`config.mk`:
```
export PLATFORM = ihp-sg13g2
export DESIGN_NAME = compress_dictionary
export DESIGN_NICKNAME = d
export VERILOG_FILES = /design/src/rtl/compress_dictionary.sv
export SDC_FILE = /design/constraint.sdc
export NUM_CORES = 1
export LEC_CHECK = 0
export BUFFER_PORTS_ARGS = -buffer_cell sg13g2_buf_2
export CORE_MARGIN = 24
export CORE_UTILIZATION = 50
export DETAILED_ROUTE_END_ITERATION = 10
export HOLD_SLACK_MARGIN = 0.03
export PLACE_DENSITY = 0.78
export SYNTH_ARGS = -nofsm -noshare
export SYNTH_HDL_FRONTEND = slang
export SYNTH_SLANG_ARGS = --single-unit
export TNS_END_PERCENT = 5
```
`constraint.sdc`:
```
create_clock -name clk -period 1.5 [get_ports clk]
set_input_delay 0.3 -clock clk [delete_from_list [all_inputs] [get_ports clk]]
set_output_delay 0.3 -clock clk [all_outputs]
set_load 0.005 [all_outputs]
```
`src/rtl/compress_dictionary.sv`:
```
// Move-to-front dictionary for the Stage1 compressor (full/partial/miss/skip).
// Optional hit/miss statistics counters: define COMPRESS_DICT_STATS_EN.
module compress_dictionary #(
  parameter int WIDTH = 32,
  parameter int WORDS = 16,
  parameter int IDXW  = $clog2(WORDS)
) (
  input  logic                   clk,
  input  logic                   rst_n,
  input  logic                   clear_i,
  input  logic                   upd_valid_i,
  output logic                   upd_ready_o,
  input  logic [1:0]             upd_type_i,
  input  logic [IDXW-1:0]        upd_index_i,
  input  logic [WIDTH-1:0]       upd_word_i,
  output logic [WORDS*WIDTH-1:0] dictionary_o,
  output logic [WORDS-1:0]       entry_valid_o,
  output logic [IDXW:0]          fill_count_o,
`ifdef COMPRESS_DICT_STATS_EN
  output logic [15:0]            hit_count_o,
  output logic [15:0]            miss_count_o,
`endif
  output logic                   err_o
);

  typedef enum logic [1:0] {
    UPD_MISS = 2'd0,
    UPD_PART = 2'd1,
    UPD_FULL = 2'd2,
    UPD_SKIP = 2'd3
  } upd_e;

  localparam logic [IDXW:0] FULL_CNT = (IDXW+1)'(WORDS);

  logic [WIDTH-1:0] dict_q [WORDS];
  logic [WIDTH-1:0] dict_d [WORDS];
  logic [WORDS-1:0] valid_q, valid_d;
  logic [IDXW:0]    fill_q, fill_d;
  logic             err_q, err_d;
  logic             accept;
  logic             idx_ok;
  upd_e             upd_type;

  assign upd_ready_o = ~clear_i;
  assign accept      = upd_valid_i & ~clear_i;
  assign idx_ok      = {1'b0, upd_index_i} < fill_q;
  assign upd_type    = upd_e'(upd_type_i);

  // Next-state: flush, or apply one MTF update to the registered contents
  always_comb begin
    dict_d  = dict_q;
    valid_d = valid_q;
    fill_d  = fill_q;
    err_d   = err_q;
    if (clear_i) begin
      for (int i = 0; i < WORDS; i++) dict_d[i] = '0;
      valid_d = '0;
      fill_d  = '0;
      err_d   = 1'b0;
    end else if (accept) begin
      unique case (upd_type)
        UPD_MISS: begin
          for (int i = 1; i < WORDS; i++)
            dict_d[i] = dict_q[i-1];
          dict_d[0] = upd_word_i;
          valid_d   = {valid_q[WORDS-2:0], 1'b1};
          if (fill_q != FULL_CNT)
            fill_d = fill_q + 1'b1;
        end
        UPD_PART, UPD_FULL: begin
          if (!idx_ok) begin
            err_d = 1'b1;
          end else begin
            for (int i = 1; i < WORDS; i++)
              if (i <= int'(upd_index_i))
                dict_d[i] = dict_q[i-1];
            dict_d[0] = (upd_type == UPD_PART) ?
                        upd_word_i : dict_q[upd_index_i];
          end
        end
        UPD_SKIP: ;
      endcase
    end
  end

  // Dictionary state registers
  always_ff @(posedge clk or negedge rst_n) begin
    if (!rst_n) begin
      for (int i = 0; i < WORDS; i++) dict_q[i] <= '0;
      valid_q <= '0;
      fill_q  <= '0;
      err_q   <= 1'b0;
    end else begin
      for (int i = 0; i < WORDS; i++) dict_q[i] <= dict_d[i];
      valid_q <= valid_d;
      fill_q  <= fill_d;
      err_q   <= err_d;
    end
  end

  for (genvar g = 0; g < WORDS; g++) begin : g_flat
    assign dictionary_o[g*WIDTH +: WIDTH] = dict_q[g];
  end

  assign entry_valid_o = valid_q;
  assign fill_count_o  = fill_q;
  assign err_o         = err_q;

`ifdef COMPRESS_DICT_STATS_EN
  logic [15:0] hit_q, miss_q;
  logic        hit_ev, miss_ev;

  assign hit_ev  = accept & idx_ok &
                   ((upd_type == UPD_PART) | (upd_type == UPD_FULL));
  assign miss_ev = accept & (upd_type == UPD_MISS);

  // Saturating hit/miss statistics, flushed with the dictionary
  always_ff @(posedge clk or negedge rst_n) begin
    if (!rst_n) begin
      hit_q  <= '0;
      miss_q <= '0;
    end else if (clear_i) begin
      hit_q  <= '0;
      miss_q <= '0;
    end else begin
      if (hit_ev && hit_q != 16'hFFFF)
        hit_q <= hit_q + 16'd1;
      if (miss_ev && miss_q != 16'hFFFF)
        miss_q <= miss_q + 16'd1;
    end
  end

  assign hit_count_o  = hit_q;
  assign miss_count_o = miss_q;
`endif

endmodule

```
==> reports/metrics.yaml, run 1 <==
clock_skew_after_layout_ns: 0.0171
detailroute.via_count: 22700
drt_pre_antenna_iters: 5
path_cells: "inv_2, a221oi_1, a221oi_1, buf_2, buf_1, a221oi_1, buf_8, buf_16, buf_16, nor2b_1, a21o_1"
netSwitchingPower_mw: 6.14
wl_metal2_mm: 72.0
layout.cells.most_common: "buf_2"
reg2reg_from: "fill_count_o[3]"
vdd.ir_drop.worst_mv: 11.6
tightest_slew_ns: 0.260
nNetsFinal: 3329
holdPathEnd: "dictionary_o[16]"
worst-path-max-fanout: 8
required_ns: 1.73
cp-end-kind: "flip-flop"
track_usage_pct: 14.2
finalWirelength_mm: 148
post-route-period-util_pct: 103
critPathKind: "flip-flop to flip-flop"
synth.top_cells.by_area: "dfrbpq_1 (53%), mux2_1 (19%), nor2b_1 (8.3%), mux4_1 (4.7%), nand2_1 (2.0%)"
power.leakage_nw: 2700
crit_path_max_incr_delay_ns: 0.20
worst_hold_path_type: "input port to flip-flop"
grt_pass1_vias: 22900
clockPowerShare_pct: 38.0
worstSkewPairLatency_ns: 0.34
vias_per_cell: 6.87
grt_antenna_before_repair: 0
share_comb_of_total_power_pct: 9.0
wl_metal3_mm: 67.3
fin_setup_tns_ns: -0.434
port-buffer-count: 576
rsz0062_at_grt: "yes"
drv_cap: 0
hold_vio_cnt_final: 0
worst_r2r_path_depth: 11
clkTransAtPathRegs_ns: 0.03
clockBufferDepth: 3
first_pass_grt_wire_length_mm: 208
synth_warnings: 1
h_tree_level_count: 4
synthCells: 2313
total_cts_buffers: 84
syn_to_final_growth_pct: 28.4
synth_top_cell_by_area: "dfrbpq_1"
worst_hold_path_stage_count: 3
pin_count_of_the_biggest_net_entering_global_routing: 17
cts_tree: "done"
ioPinCount: 577
layout.cells.most_common_list: "buf_2 (673), dfrbpq_1 (532), mux2_1 (518)"
netlist_area_sq_um: 49700
max_fanout_violation_count: 1
detail_route.wl_per_cell_um: 44.9
std_cell_core_area_sq_um: 97600
total_of_hold_buffers_inserted_after_clock_tree_synthesis: 0
postSynthRegisterBits: 534
internal_power_contribution_mw: 30.7
dp_slack_ns: -0.310
die_h_um: 363
fillers: 4345
synth_top_cell_area_share_pct: 52.7
critical_path.startpoint_type: "flip-flop"
antenna_violating_nets_post_route: 0
post-place-cells: 3187
outcome: "finished, violations left"
post-route-worst-setup-slack_ns: -0.0444
cts_num_sinks: 534
holdCritStartpoint: "upd_word_i[16]"
tap_cells: 0
yosysSeqAreaShare_pct: 52.7
final_cells: 3299
std_cell_rows: 82
netlist-cell-type-count: 32
setup_violations: 23
crit_path_frequent_cell: "a221oi_1"
finalWeightedCongestion: 0.624
reg2reg_slack_ns: -0.04
metal4RoutedLength_mm: 8.36
post_route_cells_drive_above_1_share_pct: 29.2
max_slew_margin_pct: 89.6
die_area_sq_um: 132000
start_util_pct: 50.9
cell_with_the_largest_stage_delay_on_the_worst_path: "a221oi_1"
initialDrtViolationCount: 1883
cts.root.buffer_cell: "buf_16"
place_hpwl_mm: 118
highest_layer: "Metal5"
n_antenna_cell: 0
violations: "max-fanout violations, negative setup slack"
postSynthNetCount: 2355
synthesis.area_per_instance_sq_um: 21.5
grt.overflow.total: 0
residual_drc: 0
fmax_ghz: 0.647
worst-endpoint-arrival_ns: 1.77
worst-path-buf-inv: 6
die_x_um: 363
min_period_ns: 1.54
family_with_the_most_delay_on_the_worst_path: "compound AO/OA/AOI/OAI gates"
powerDensity_nw_per_um2: 578
final_max_slew_viol_count: 0
r2r-end: "dictionary_o[173]"
seq_power_share_pct: 53.0
netSwitchingFraction_pct: 16.7
per-layer routing:
metal / track usage (%) / vias to the layer above
Metal1: - / 10500
Metal2: 33.4 / 11100
Metal3: 23.0 / 980
Metal4: 1.22 / 28
Metal5: 0.155 / -
tightest hold or removal path, stage by stage:
cell and delay, ns:
buf_2 0.06, o21ai_1 0.09, o21ai_1 0.05
area by class of cell:
cell class	count	area [sq um]	area share, %
clock buffer	97	4400	6.90
clock inverter	1	7.26	0.0114
inverter	9	56.2	0.0882
multi-input combinational	1561	20900	32.8
sequential	534	26200	41.0
timing repair buffer	1097	12200	19.2
sequential cells by signal, indices dropped and copies added, names as in the netlist:
signal and cells:
fill_count_o 5, entry_valid_o 16, err_o 1, dictionary_o 512
power by group through the flow:
stage	sequential [mW]	combinational, mW	clock, mW
floorplan	19.6	1.87	0
global placement	19.7	3.09	0
detailed placement	19.7	3.14	0
CTS	19.5	3.19	13.9
global route	19.5	3.46	14.5
finish	19.5	3.32	14.0
cell families after synthesis:
kind of cell / Yosys count / share of synthesized area, %
and+or+nand+nor: 714 / 12.7
muxes: 579 / 23.6
DFF: 534 / 52.7
AOI/OAI and AO/OA: 263 / 5.45
buffers and inverters: 218 / 5.40
xor gates and xnor gates: 5 / 0.146
worst max path at each step:
stage / startpoint / end / slack [ns] / cells past startpoint
after floorplan: upd_index_i[1] / dictionary_o[327] / -0.03 / 11
after global placement: upd_index_i[1] / dictionary_o[24] / -0.28 / 11
after detailed placement: upd_index_i[1] / dictionary_o[203] / -0.31 / 10
after CTS: fill_count_o[3] / dictionary_o[308] / -0.01 / 10
after global routing: fill_count_o[3] / dictionary_o[188] / -0.11 / 10
final: fill_count_o[3] / dictionary_o[173] / -0.04 / 11
synth_stat cells (all sizes together):
| cell type | instances |
|---|---|
| inv | 9 |
| mux4 | 61 |
| buf | 209 |
| xor2 | 2 |
| nor2b | 455 |
| xnor2 | 3 |
| and4 | 1 |
| a221oi | 13 |
| or3 | 10 |
| nand2 | 141 |
| nand2b | 36 |
| a21o | 40 |
| a21oi | 46 |
| nor4 | 2 |
| nor2 | 22 |
| nand4 | 33 |
| o21ai | 106 |
| or2 | 1 |
| mux2 | 518 |
| and2 | 9 |
| a22oi | 58 |
| nand3 | 3 |
| dfrbpq | 534 |
| and3 | 1 |
stage by stage:
| stage | hold WS (ns) | area, sq um | total power, mW | utilization, % |
|---|---|---|---|---|
| after floorplan | 0.278 | 49700 | 21.5 | - |
| after global placement | 0.291 | 58800 | 22.8 | 60.2 |
| after detailed placement | 0.293 | 58800 | 22.8 | 60.2 |
| after CTS | 0.157 | 63300 | 36.6 | 64.9 |
| after global routing | 0.124 | 63700 | 37.4 | 65.3 |
| final | 0.197 | 63700 | 36.8 | 65.3 |
what timing repair did:
action | in CTS | in global routing
pin swaps | 4 | 13
resized for setup | 15 | 47
setup endpoints to repair | 183 | 314
setup buffers | 6 | 8
endpoints found under the hold margin | 0 | 0
Note: power is estimated with default switching activity, not from simulation.
==> run 2: changes to the inputs <==
--- a/config.mk
+++ b/config.mk
@@ -6,7 +6,6 @@
 export NUM_CORES = 1
 export LEC_CHECK = 0
 export BUFFER_PORTS_ARGS = -buffer_cell sg13g2_buf_2
-export CORE_MARGIN = 24
 export CORE_UTILIZATION = 50
 export DETAILED_ROUTE_END_ITERATION = 10
 export HOLD_SLACK_MARGIN = 0.03
==> reports/metrics.yaml, run 2 (synthesized netlist as in run 1, its figures left out) <==
vdd.ir_drop.worst_mv: 9.70  # -16%
outcome: "finished, violations left"
ioPinCount: 577  # unchanged
worst_hold_path_type: "input port to flip-flop"
die_h_um: 350  # -3.6%
layout.cells.most_common_list: "buf_2 (676), dfrbpq_1 (532), mux2_1 (518)"
seq_power_share_pct: 53.1  # about the same
final_design_area_no_fill_sq_um: 63600  # -0.17%
port-buffer-count: 576  # unchanged
crit_path_max_incr_delay_ns: 0.20  # about the same
power.leakage_nw: 2700  # +0.18%
pin_count_of_the_biggest_net_entering_global_routing: 17  # unchanged
vias_per_cell: 6.82  # -0.70%
worst-path-buf-inv: 4  # -2
std_cell_core_area_sq_um: 97500  # -0.15%
drt_pre_antenna_iters: 4  # -1
post-route-worst-setup-slack_ns: -0.0268  # +0.0176 ns
start_util_pct: 51.0  # +0.078 points
worstSkewPairLatency_ns: 0.35  # about the same
metal4RoutedLength_mm: 8.91  # +6.6%
clockBufferDepth: 3  # unchanged
largest_reg_flops: 512  # unchanged
tap_cells: 0  # unchanged
h_tree_level_count: 4  # unchanged
required_ns: 1.70  # -0.03 ns
violations: "max-fanout violations, negative setup slack"
post_route_cells_drive_above_1_share_pct: 28.7  # -0.48 points
cp-end-kind: "flip-flop"
syn_to_final_growth_pct: 28.2
residual_drc: 0  # unchanged
min_period_ns: 1.53  # -0.0176 ns
max_fanout_violation_count: 1  # unchanged
worst-endpoint-arrival_ns: 1.73  # -0.04 ns
final_max_slew_viol_count: 0  # unchanged
clkTransAtPathRegs_ns: 0.02  # about the same
cts_num_sinks: 534  # unchanged
place_hpwl_mm: 113  # -4.1%
clockPowerShare_pct: 38.0  # about the same
grt_pass1_vias: 22700  # -0.74%
cts.root.buffer_cell: "buf_16"
cell_with_the_largest_stage_delay_on_the_worst_path: "dfrbpq_2"
reg2reg_from: "fill_count_o[2]"
wl_metal3_mm: 63.3  # -5.9%
place_area_sq_um: 58700  # -0.14%
detailroute.via_count: 22600  # -0.31%
max_slew_margin_pct: 89.4  # -0.17 points
std_cell_rows: 82  # unchanged
finalWeightedCongestion: 0.589  # -5.5%
netSwitchingPower_mw: 6.11  # -0.39%
fmax_ghz: 0.655  # +1.2%
clock_skew_after_layout_ns: 0.0211  # +0.00401 ns
wl_metal2_mm: 69.5  # -3.3%
crit_path_frequent_cell: "a221oi_1"
internal_power_contribution_mw: 30.7  # about the same
path_cells: "inv_4, a221oi_1, a221oi_1, a21o_2, buf_1, o21ai_1, buf_8, buf_16, mux2_1"
nNetsFinal: 3342  # +0.39%
total_of_hold_buffers_inserted_after_clock_tree_synthesis: 0  # unchanged
grt_antenna_before_repair: 0  # unchanged
share_comb_of_total_power_pct: 9.0  # about the same
n_antenna_cell: 0  # unchanged
hold_vio_cnt_final: 0  # unchanged
p_total_mw: 36.8  # -0.13%
tightest_slew_ns: 0.265  # +0.00432 ns
rsz0062_at_grt: "yes"
antenna_violating_nets_post_route: 0  # unchanged
holdCritStartpoint: "upd_word_i[14]"
finalWirelength_mm: 143  # -3.8%
die_area_sq_um: 123000  # -7.0%
total_cts_buffers: 84  # unchanged
powerDensity_nw_per_um2: 578  # about the same
die_x_um: 350  # -3.6%
drv_cap: 0  # unchanged
fillers: 4285  # -1.4%
critical_path.startpoint_type: "flip-flop"
cts_tree: "done"
layout.cells.most_common: "buf_2"
track_usage_pct: 14.7  # +0.49 points
crit_start: "fill_count_o[2]"
initialDrtViolationCount: 1751  # -7.0%
critPathKind: "flip-flop to flip-flop"
netSwitchingFraction_pct: 16.6  # -0.044 points
post-route-period-util_pct: 102  # -1.2 points
family_with_the_most_delay_on_the_worst_path: "compound AO/OA/AOI/OAI gates"
setup_violations: 43  # +87%
grt.overflow.total: 0  # unchanged
detail_route.wl_per_cell_um: 43.0  # -4.2%
worst-path-max-fanout: 8  # unchanged
first_pass_grt_wire_length_mm: 201  # -3.1%
[run 2: final timing paths]
| path | to | slack [ns] | cells past startpoint |
|---|---|---|---|
| max | dictionary_o[341] | -0.03 | 9 |
| min in group asynchronous | dictionary_o[250] | 0.37 | 3 |
| max in group asynchronous | dictionary_o[17] | 0.67 | 4 |
| min reg2reg | err_o | 0.30 | 2 |
| min | dictionary_o[14] | 0.19 | 3 |
| max reg2reg | dictionary_o[341] | -0.03 | 9 |
[run 2: power groups by stage]
| stage | Sequential, mW | Clock [mW] | Combinational (mW) |
|---|---|---|---|
| final | 19.5 | 14.0 | 3.30 |
| after global routing | 19.5 | 14.4 | 3.43 |
| after CTS | 19.5 | 13.9 | 3.18 |
| after global placement | 19.7 | 0 | 3.07 |
| after detailed placement | 19.7 | 0 | 3.12 |
| after floorplan | 19.6 | 0 | 1.87 |
[run 2: layout make-up]
type                       instances  area, sq um  share of cell area, %
clock inverter                     1         7.26                 0.0114
sequential                       534        26200                   41.1
multi-input combinational       1561        20900                   32.8
timing repair buffer            1110        12100                   19.1
clock buffer                      97         4400                   6.91
inverter                           9         59.9                 0.0941
[run 2: per-stage QoR]
stage               hold WS, ns  util (%)  cells  worst slack, ns  setup TNS (ns)
floorplan                 0.278         -   2313          -0.0327           -3.28
global placement          0.285      60.2   3200           -0.300          -76.71
detailed placement        0.292      60.2   3200           -0.309          -90.00
CTS                       0.141      65.0   3309          -0.0320          -0.440
global route              0.102      65.3   3312           -0.164          -28.43
finish                    0.193      65.3   3312          -0.0268          -0.396
[run 2: worst min-delay path, stage by stage]
cell,delay [ns]
buf_2,0.06
o21ai_1,0.09
o21ai_1,0.05
[run 2: timing repair]
| item | CTS | global route |
|---|---|---|
| gates resized for setup | 23 | 34 |
| pin swaps | 11 | 26 |
| setup buffers | 11 | 3 |
| endpoints found under the setup margin | 255 | 454 |
[run 2: metal layers]
layer / track usage (%) / vias to the layer above / share of wire (%)
Metal1: - / 10600 / -
Metal2: 35.4 / 11000 / 49
Metal3: 23.1 / 1022 / 44
Metal4: 1.11 / 26 / 6.3
Metal5: 0.243 / - / 0.50
==> run 3: changes to the inputs <==
--- a/config.mk
+++ b/config.mk
@@ -9,7 +9,7 @@
 export CORE_UTILIZATION = 50
 export DETAILED_ROUTE_END_ITERATION = 10
 export HOLD_SLACK_MARGIN = 0.03
-export PLACE_DENSITY = 0.78
+export PLACE_DENSITY = 0.75
 export SYNTH_ARGS = -nofsm -noshare
 export SYNTH_HDL_FRONTEND = slang
 export SYNTH_SLANG_ARGS = --single-unit
==> constraint.sdc (replaced) <==
create_clock -name clk -period 1.55 [get_ports clk]
set_input_delay 0.31 -clock clk [delete_from_list [all_inputs] [get_ports clk]]
set_output_delay 0.31 -clock clk [all_outputs]
set_load 0.005 [all_outputs]
==> reports/metrics.yaml, run 3 (synthesized netlist as in run 1, its figures left out) <==
fin_setup_tns_ns: 0  # +0.396 ns
required_ns: 1.77  # +0.07 ns
n_antenna_cell: 0  # unchanged
min_period_ns: 1.50  # -0.0234 ns
cts.root.buffer_cell: "buf_16"
worst_r2r_path_depth: 8  # -1
drt_pre_antenna_iters: 5  # +1
syn_to_final_growth_pct: 26.8
rsz0062_at_grt: "yes"
powerDensity_nw_per_um2: 562  # -2.8%
vdd.ir_drop.worst_mv: 12.0  # +24%
antenna_violating_nets_post_route: 0  # unchanged
violations: "max-fanout violations"
detail_route.wl_per_cell_um: 42.7  # -0.84%
outcome: "finished, violations left"
fmax_ghz: 0.665  # +1.6%
cell_with_the_largest_stage_delay_on_the_worst_path: "a21o_2"
worst_hold_path_type: "input port to flip-flop"
crit_path_max_incr_delay_ns: 0.21  # about the same
start_util_pct: 51.0  # unchanged
std_cell_rows: 82  # unchanged
h_tree_level_count: 4  # unchanged
final_max_slew_viol_count: 0  # unchanged
die_x_um: 350  # unchanged
post_route_cells_drive_above_1_share_pct: 28.4  # -0.29 points
fillers: 4375  # +2.1%
tightest_slew_ns: 0.292  # +0.0273 ns
worst-endpoint-arrival_ns: 1.72  # about the same
port-buffer-count: 576  # unchanged
total_cts_buffers: 84  # unchanged
worstSkewPairLatency_ns: 0.34  # about the same
die_h_um: 350  # unchanged
nNetsFinal: 3306  # -1.1%
grt.overflow.total: 0  # unchanged
finalWeightedCongestion: 0.604  # +2.4%
detailroute.via_count: 22200  # -1.7%
cp-end-kind: "flip-flop"
clkTransAtPathRegs_ns: 0.02  # about the same
path_cells: "nor2b_1, a21o_1, a221oi_1, a21o_2, nand2b_1, buf_4, buf_2, mux2_1"
track_usage_pct: 14.4  # -0.29 points
clockBufferDepth: 3  # unchanged
post-route-period-util_pct: 97.0  # -4.8 points
hold_vio_cnt_final: 0  # unchanged
grt_antenna_before_repair: 0  # unchanged
setup_violations: 0  # -100%
reg2reg_slack_ns: 0.05  # +0.07 ns
total_of_hold_buffers_inserted_after_clock_tree_synthesis: 0  # unchanged
power.leakage_nw: 2720  # +0.58%
crit_start: "fill_count_o[1]"
p_total_mw: 35.3  # -3.9%
layout.cells.most_common_list: "buf_2 (672), dfrbpq_1 (532), mux2_1 (518)"
critPathKind: "flip-flop to flip-flop"
worst-path-max-fanout: 7  # -1
std_cell_core_area_sq_um: 97500  # unchanged
r2r-end: "dictionary_o[126]"
largest_reg_flops: 512  # unchanged
critical_path.startpoint_type: "flip-flop"
die_area_sq_um: 123000  # unchanged
drv_cap: 0  # unchanged
cts_tree: "done"
max_slew_margin_pct: 88.4  # -1.1 points
layout.cells.most_common: "buf_2"
pin_count_of_the_biggest_net_entering_global_routing: 17  # unchanged
grt_pass1_vias: 22400  # -1.3%
ioPinCount: 577  # unchanged
initialDrtViolationCount: 1669  # -4.7%
vias_per_cell: 6.78  # -0.59%
place_hpwl_mm: 112  # -1.2%
clock_skew_after_layout_ns: 0.0117  # -0.00935 ns
residual_drc: 0  # unchanged
finalWirelength_mm: 140  # -1.9%
reg2reg_from: "fill_count_o[1]"
cp-endpoint: "dictionary_o[126]"
tap_cells: 0  # unchanged
first_pass_grt_wire_length_mm: 197  # -1.9%
max_fanout_violation_count: 1  # unchanged
cts_num_sinks: 534  # unchanged
[run 3: critical path, delay by kind of cell (launching register included)]
| kind | cells | cell delay (ns) |
|---|---|---|
| buf+inv | 2 | 0.26 |
| mux | 1 | 0.17 |
| flops | 1 | 0.19 |
| compound gates | 3 | 0.53 |
| simple gates | 2 | 0.23 |
[run 3: worst min path at each step]
stage | startpoint | to | slack, ns | cells after the start
6_report | upd_word_i[9] | dictionary_o[9] | 0.21 | 3
5_1_grt | upd_word_i[22] | dictionary_o[22] | 0.13 | 3
4_1_cts | upd_word_i[23] | dictionary_o[23] | 0.15 | 3
3_5_place_dp | dictionary_o[19] | dictionary_o[19] | 0.29 | 2
3_3_place_gp | entry_valid_o[15] | entry_valid_o[15] | 0.29 | 2
2_1_floorplan | err_o | err_o | 0.28 | 2
[run 3: metrics by stage]
step                      setup slack (ns)  hold WS [ns]  utilization, %  area, sq um  cells
after floorplan                    0.00363         0.278               -        49700   2313
after global placement              -0.268         0.286            59.9        58400   3172
after detailed placement            -0.280         0.295            59.9        58400   3172
after CTS                         0.000219         0.153            64.4        62800   3270
after global routing               -0.0176         0.133            64.6        63000   3276
final                               0.0465         0.214            64.6        63000   3276
[run 3: final cells by class]
type,instances,area (sq um),area share [%]
Sequential cell,534,26200,41.6
Multi-Input combinational cell,1561,20800,33.1
Timing Repair Buffer,1074,11500,18.2
Clock inverter,1,7.26,0.0115
Inverter,9,59.9,0.0951
Clock buffer,97,4400,6.99
[run 3: repair_timing]
item,CTS,global route
setup buffers,0,6
pin swaps,0,7
setup endpoints to repair,8,182
resized for setup,2,21
[run 3: where the power goes]
part	internal, mW	switching (mW)
sequential	18.8	0.0826
clock	9.08	4.39
combinational	1.64	1.35
[run 3: metal layers]
metal / GRT usage (%) / wire (um) / vias up
Metal1: - / - / 10500
Metal2: 34.6 / 70000 / 10800
Metal3: 23.1 / 62700 / 867
Metal4: 0.868 / 6760 / 29
Metal5: 0.0475 / 383 / -
